[src/rtl/spmem_cam_pkg.sv]
// Shared defaults and entry layout for the
// fully-associative sparse memory.
package spmem_cam_pkg;

   localparam int SPMEM_ADDR_W = 32;
   localparam int SPMEM_DATA_W = 32;
   localparam int SPMEM_DEPTH  = 16;

   typedef struct packed {
      logic                    valid;
      logic [SPMEM_ADDR_W-1:0] tag;
      logic [SPMEM_DATA_W-1:0] data;
   } spmem_entry_t;

endpackage

[src/rtl/spmem_cam_alloc.sv]
// Lowest-index free entry picker: one-hot grant
// plus a flag telling whether any entry is free.
module spmem_cam_alloc
   import spmem_cam_pkg::*;
#(
   parameter int DEPTH = SPMEM_DEPTH
) (
   input  logic [DEPTH-1:0] valid_i,
   output logic [DEPTH-1:0] grant_o,
   output logic             any_free_o
);

   logic found;

   always_comb begin
      grant_o = '0;
      found   = 1'b0;
      for (int i = 0; i < DEPTH; i++) begin
         if (!valid_i[i] && !found) begin
            grant_o[i] = 1'b1;
            found      = 1'b1;
         end
      end
   end

   assign any_free_o = found;

endmodule

[src/rtl/spmem_cam.sv]
// Fully-associative sparse memory with byte strobes,
// free, clear, occupancy and overflow reporting.
module spmem_cam
   import spmem_cam_pkg::*;
#(
   parameter int                ADDR_W       = SPMEM_ADDR_W,
   parameter int                DATA_W       = SPMEM_DATA_W,
   parameter int                DEPTH        = SPMEM_DEPTH,
   parameter logic [DATA_W-1:0] DEFAULT_DATA = '0
) (
   input  logic                       clk_i,
   input  logic                       rst_i,
   input  logic                       cs_ni,
   input  logic                       we_i,
   input  logic                       re_i,
   input  logic                       free_i,
   input  logic                       clear_i,
   input  logic [ADDR_W-1:0]          write_address_i,
   input  logic [DATA_W-1:0]          write_data_i,
   input  logic [DATA_W/8-1:0]        write_strb_i,
   input  logic [ADDR_W-1:0]          read_address_i,
   output logic [DATA_W-1:0]          read_data_o,
   output logic                       read_valid_o,
   output logic                       read_hit_o,
   output logic                       write_drop_o,
   output logic                       full_o,
   output logic [$clog2(DEPTH+1)-1:0] count_o
);

   localparam int STRB_W = DATA_W / 8;
   localparam int CNT_W  = $clog2(DEPTH + 1);
   localparam int IDX_W  = $clog2(DEPTH);

   logic [DEPTH-1:0]  valid_q;
   logic [ADDR_W-1:0] tag_q  [DEPTH];
   logic [DATA_W-1:0] data_q [DEPTH];

   logic [DEPTH-1:0] whit_vec;
   logic [DEPTH-1:0] rhit_vec;
   logic [DEPTH-1:0] grant;
   logic             any_free;
   logic             w_hit;
   logic             r_hit;
   logic [IDX_W-1:0] ridx;

   logic do_read;
   logic do_clear;
   logic do_write;
   logic do_alloc;
   logic do_drop;
   logic do_free;

   logic [CNT_W-1:0]  count_q;
   logic [CNT_W-1:0]  count_d;
   logic              full_q;
   logic              drop_q;
   logic              s1_valid;
   logic              s1_hit;
   logic [DATA_W-1:0] s1_data;
   logic              rd_valid_q;
   logic              rd_hit_q;
   logic [DATA_W-1:0] rd_data_q;

   function automatic logic [DATA_W-1:0] merge(
      input logic [DATA_W-1:0] base,
      input logic [DATA_W-1:0] wdata,
      input logic [STRB_W-1:0] strb
   );
      logic [DATA_W-1:0] res;
      res = base;
      for (int b = 0; b < STRB_W; b++) begin
         if (strb[b]) res[b*8 +: 8] = wdata[b*8 +: 8];
      end
      return res;
   endfunction

   // Tags are unique among valid entries, so both vectors are one-hot or zero
   always_comb begin
      whit_vec = '0;
      rhit_vec = '0;
      for (int i = 0; i < DEPTH; i++) begin
         whit_vec[i] = valid_q[i] && (tag_q[i] == write_address_i);
         rhit_vec[i] = valid_q[i] && (tag_q[i] == read_address_i);
      end
   end

   always_comb begin
      ridx = '0;
      for (int i = 0; i < DEPTH; i++) begin
         if (rhit_vec[i]) ridx = IDX_W'(i);
      end
   end

   assign w_hit = |whit_vec;
   assign r_hit = |rhit_vec;

   spmem_cam_alloc #(
      .DEPTH (DEPTH)
   ) u_alloc (
      .valid_i    (valid_q),
      .grant_o    (grant),
      .any_free_o (any_free)
   );

   assign do_read  = !cs_ni && re_i;
   assign do_clear = !cs_ni && clear_i;
   assign do_write = !cs_ni && we_i && !clear_i;
   assign do_alloc = do_write && !w_hit && any_free;
   assign do_drop  = do_write && !w_hit && !any_free;
   assign do_free  = !cs_ni && free_i && !we_i
                     && !clear_i && w_hit;

   always_comb begin
      count_d = count_q;
      if (do_clear)      count_d = '0;
      else if (do_alloc) count_d = count_q + 1'b1;
      else if (do_free)  count_d = count_q - 1'b1;
   end

   always_ff @(posedge clk_i) begin
      if (rst_i) begin
         valid_q    <= '0;
         count_q    <= '0;
         full_q     <= 1'b0;
         drop_q     <= 1'b0;
         s1_valid   <= 1'b0;
         s1_hit     <= 1'b0;
         s1_data    <= '0;
         rd_valid_q <= 1'b0;
         rd_hit_q   <= 1'b0;
         rd_data_q  <= '0;
      end else begin
         count_q  <= count_d;
         full_q   <= (count_d == CNT_W'(DEPTH));
         drop_q   <= do_drop;
         s1_valid <= do_read;
         // Lookup at the request edge gives read-before-write
         if (do_read) begin
            s1_hit  <= r_hit;
            s1_data <= r_hit ? data_q[ridx] : DEFAULT_DATA;
         end
         rd_valid_q <= s1_valid;
         if (s1_valid) begin
            rd_hit_q  <= s1_hit;
            rd_data_q <= s1_data;
         end
         if (do_clear)      valid_q <= '0;
         else if (do_free)  valid_q <= valid_q & ~whit_vec;
         else if (do_alloc) valid_q <= valid_q | grant;
      end
   end

   always_ff @(posedge clk_i) begin
      for (int i = 0; i < DEPTH; i++) begin
         if (!rst_i && do_alloc && grant[i]) begin
            tag_q[i]  <= write_address_i;
            data_q[i] <= merge(DEFAULT_DATA, write_data_i,
                               write_strb_i);
         end else if (!rst_i && do_write && whit_vec[i]) begin
            data_q[i] <= merge(data_q[i], write_data_i,
                               write_strb_i);
         end
      end
   end

   assign read_data_o  = rd_data_q;
   assign read_valid_o = rd_valid_q;
   assign read_hit_o   = rd_hit_q;
   assign write_drop_o = drop_q;
   assign full_o       = full_q;
   assign count_o      = count_q;

endmodule

[config.mk]
export PLATFORM = ihp-sg13g2
export DESIGN_NAME = spmem_cam
export DESIGN_NICKNAME = d
export VERILOG_FILES = /design/src/rtl/spmem_cam_pkg.sv /design/src/rtl/spmem_cam_alloc.sv /design/src/rtl/spmem_cam.sv
export SDC_FILE = /design/constraint.sdc
export NUM_CORES = 2
export LEC_CHECK = 0
export BUFFER_PORTS_ARGS = -buffer_cell sg13g2_buf_2
export CORE_MARGIN = 24
export CORE_UTILIZATION = 30
export CTS_BUF_LIST = sg13g2_buf_4
export DETAILED_ROUTE_END_ITERATION = 10
export PLACE_DENSITY_LB_ADDON = 0.15
export SYNTH_ARGS = -nofsm -noshare
export SYNTH_HDL_FRONTEND = slang
export SYNTH_HIERARCHICAL = 1
export SYNTH_SLANG_ARGS = --single-unit
[constraint.sdc]
create_clock -name clk_i -period 4.4 [get_ports clk_i]
set_input_delay 0.88 -clock clk_i [delete_from_list [all_inputs] [get_ports clk_i]]
set_output_delay 0.88 -clock clk_i [all_outputs]
set_load 0.05 [all_outputs]
==> results.py <==
metrics = {
    "setup_path": {
        "reg2reg_to": "data_q[14][3]$_DFFE_PP_",
        "start_kind": "input pin",
        "cp_max_fo": 8,
        "r2r_start": "tag_q[0][154]$_DFFE_PP_",
        "cp-startpoint": "read_address_i[17]",
        "critPathArrivalTime_ns": 4.09,
        "worstPathRequired_ns": 5.01,
        "ff2ff_path_depth": 12,
        "worstSetupEndpointType": "flip-flop",
        "r2r_slack_ns": 1.42,
        "crit_type": "in -> reg",
    },
    "yosys": {
        "syn_avg_cell_area_sq_um": 21.85,
        "synth_comb_area_leader": "multiplexers",
        "synth_warnings": 4,
        "synth-xor-area-share_pct": 12.29,
        "synth_area_sq_um": 116600,
        "ys_seq_area_share_pct": 46.85,
        "synth_compound_area_share_pct": 2.106,
        "synth-simple-area-share_pct": 9.971,
        "ys_seq_elements": 1115,
        "synthMuxAreaShare_pct": 19.64,
        "synthCells": 5335,
        "synth.distinct_cells": 39,
    },
    "die": {
        "start_util_pct": 30.18,
        "ios": 148,
        "fp.coreArea_sq_um": 386200,
        "fp.dieW_um": 671.4,
        "die_area_sq_um": 450800,
        "rows": 164,
        "fp.dieH_um": 671.4,
        "well_tap_count": 0,
    },
    "hold_path": {
        "whs_endpoint": "read_hit_o$_SDFFE_PP0P_",
        "min_path_cells": 2,
        "hp-class": "reg -> reg",
        "worst_hold_startpoint": "s1_hit$_SDFFE_PP0P_",
    },
    "sta": {
        "drv_fanout": 2,
        "rsz0062_at_grt": "no",
        "setup_viol": 0,
        "hold_viol_final": 0,
        "fin_crit_sh_pct": 79.00,
        "fin_hold_ws_ns": 0.3075,
        "fin_crit_ns": 3.476,
        "relSlewSlack_pct": 64.85,
        "slew_violations": 0,
        "tightest_slew_ns": 0.8813,
        "setup_tns_ns": 0,
        "skew_ns": 0.04858,
        "max_freq_mhz": 287.7,
    },
    "detailed_routing": {
        "drt_iter0_markers": 2362,
        "vias": 44000,
        "ant_nets": 0,
        "wirelength_mm": 324.0,
        "dr.pass1.iters": 5,
        "via_per_inst": 6.210,
        "drc": 0,
        "post_drt_wl_per_cell_um": 45.74,
    },
    "clocking": {
        "root_buffer": "buf_4",
        "cts_max_level": 5,
        "clk_pin_slew_ns": 0.05,
        "cts.sinks": 1115,
        "cts_buffers": 271,
        "cts_hold_buffers": 0,
        "clockBufferDepth": 4,
        "postCtsSetupRepairBufs": 0,
        "worstSkewPairLatency_ns": 0.75,
        "cts_tree": "built",
        "cts_resized": 0,
    },
    "grt": {
        "grt_use_total_pct": 9.043,
        "grt-ovfl-total": 0,
        "grt_pass1_wl_mm": 440.0,
        "grt_pass1_vias": 46550,
        "antenna_found_initial": 5,
        "grt_max_degree": 17,
    },
    "cells_and_area": {
        "drive_gt1_share_pct": 11.35,
        "areaGrowthSynthToFinish_pct": 9.000,
        "num-fill-cells": 24810,
        "fin_nets": 7058,
        "mostFrequentLayoutCells": "dfrbpq_1, tiehi, mux2_1",
        "fin_area_sq_um": 127100,
        "fin_cells": 7085,
    },
    "pwr": {
        "clockPowerShare_pct": 25.5,
        "p_leak_nw": 16760,
        "p_seq_share_pct": 67.5,
        "swShare_pct": 18.87,
        "power_density_nw_per_um2": 162.7,
        "irDropWorstVdd_mv": 3.281,
        "pwr-share-comb_pct": 7.0,
        "intPower_w": 0.01676,
        "switchingPower_w": 0.003901,
    },
    "placed_design": {
        "place_area_sq_um": 122300,
        "portBuffers": 147,
        "place.gp.congestion": 0.5019,
        "hpwl_mm": 247.0,
        "placed_cells": 6678,
    },
    "status": {
        "violations": "max-fanout violations",
        "status": "finished with violations",
    },
    "run": {
        "maxCapViolations": 0,
    },
}
-- cells by family (layout without fill, tap and decap cells) --
| group | count (synthesis) | count (layout) |
|---|---|---|
| buf+inv | 636 | 1270 |
| xor+xnor | 987 | 987 |
| flops | 1115 | 1115 |
| simple gates | 1217 | 1217 |
| mux | 1121 | 1121 |
| other cells | 1 | 1117 |
| compound gates | 258 | 258 |
-- Yosys cell counts, drive strengths merged --
library cell | instances | area (sq um)
or2 | 2 | 18.14
nor4 | 234 | 2591
inv | 77 | 430.0
xnor2 | 443 | 6430
a21oi | 59 | 535.2
nand3b | 13 | 165.1
nand2b | 108 | 979.8
and2 | 50 | 455.4
buf | 559 | 10220
nand3 | 68 | 616.9
tiehi | 1 | 7.258
mux2 | 993 | 18020
nor2b | 16 | 145.2
mux4 | 128 | 4877
or3 | 4 | 52.62
or4 | 24 | 350.2
and3 | 4 | 50.80
a22oi | 39 | 423.1
o21ai | 151 | 1370
nor2 | 60 | 435.5
a221oi | 7 | 101.6
a21o | 2 | 25.40
xor2 | 544 | 7896
nor3 | 93 | 843.7
and4 | 11 | 159.7
nand2 | 328 | 2562
nand4 | 202 | 2199
dfrbpq | 1115 | 54620
-- area by class of cell --
class,instances,area [sq um],share of cell area [%]
multi-input cells,3583,51300,40.37
flip-flops and latches,1115,54620,42.98
repair buffers,788,7869,6.192
tie cells,1115,8092,6.368
clock buffers,273,3963,3.118
clock inverters,132,787.5,0.6197
inverters,77,430.0,0.3384
diodes,2,10.89,0.008567
-- per-stage QoR --
| step | util [%] | total power, W | worst slack (ns) |
|---|---|---|---|
| final | 32.90 | 0.02068 | 0.9241 |
| after global routing | 32.90 | 0.02129 | 0.8833 |
| after CTS | 32.90 | 0.02068 | 1.035 |
| after detailed placement | 31.67 | 0.01557 | 0.1637 |
| after global placement | 31.67 | 0.01557 | 0.1278 |
| after floorplan | - | 0.01512 | 1.584 |
-- power groups by stage --
| stage | Combinational (W) | Clock, W | Sequential [W] |
|---|---|---|---|
| 3_5_place_dp | 0.00142 | 0 | 0.0141 |
| 3_3_place_gp | 0.00142 | 0 | 0.0141 |
| 6_report | 0.00144 | 0.00527 | 0.0140 |
| 5_1_grt | 0.00157 | 0.00576 | 0.0140 |
| 4_1_cts | 0.00142 | 0.00529 | 0.0140 |
| 2_1_floorplan | 0.00102 | 0 | 0.0141 |
-- worst max path at each step --
| stage | depth (start not counted) | slack (ns) | end |
|---|---|---|---|
| 4_1_cts | 14 | 1.03 | tag_q[1][205]$_DFFE_PP_ |
| 2_1_floorplan | 19 | 1.58 | tag_q[1][245]$_DFFE_PP_ |
| 6_report | 18 | 0.92 | s1_data[27]$_SDFFE_PP0P_ |
| 3_3_place_gp | 14 | 0.13 | data_q[14][23]$_DFFE_PP_ |
| 5_1_grt | 14 | 0.88 | tag_q[1][205]$_DFFE_PP_ |
| 3_5_place_dp | 14 | 0.16 | tag_q[1][205]$_DFFE_PP_ |
-- critical path: stages --
cell	delay, ns
buf_2	0.26
buf_2	0.29
buf_4	0.24
xor2_1	0.12
nor4_1	0.18
nand4_1	0.15
nor3_1	0.33
buf_1	0.23
a221oi_1	0.10
a21oi_1	0.09
a21o_1	0.13
buf_8	0.14
buf_1	0.22
buf_2	0.24
mux4_1	0.18
mux2_1	0.13
a22oi_1	0.08
o21ai_1	0.06
-- sequential cells by signal (all words and copies together), names as in the netlist --
register      count
data_q          512
tag_q           512
read_data_o      32
s1_data          32
valid_q          16
count_o           5
full_o            1
read_hit_o        1
read_valid_o      1
s1_hit            1
s1_valid          1
write_drop_o      1
-- routing by layer --
| layer | vias to the layer above | wire, um | part of all wire, % | track usage, % |
|---|---|---|---|---|
| Metal1 | 21900 | - | - | - |
| Metal2 | 21040 | 154600 | 48 | 19.64 |
| Metal3 | 1020 | 159900 | 49 | 16.39 |
| Metal4 | 42 | 9244 | 2.9 | 0.3958 |
| Metal5 | - | 242 | 0.075 | 0 |
(Power assumes the default switching activity.)
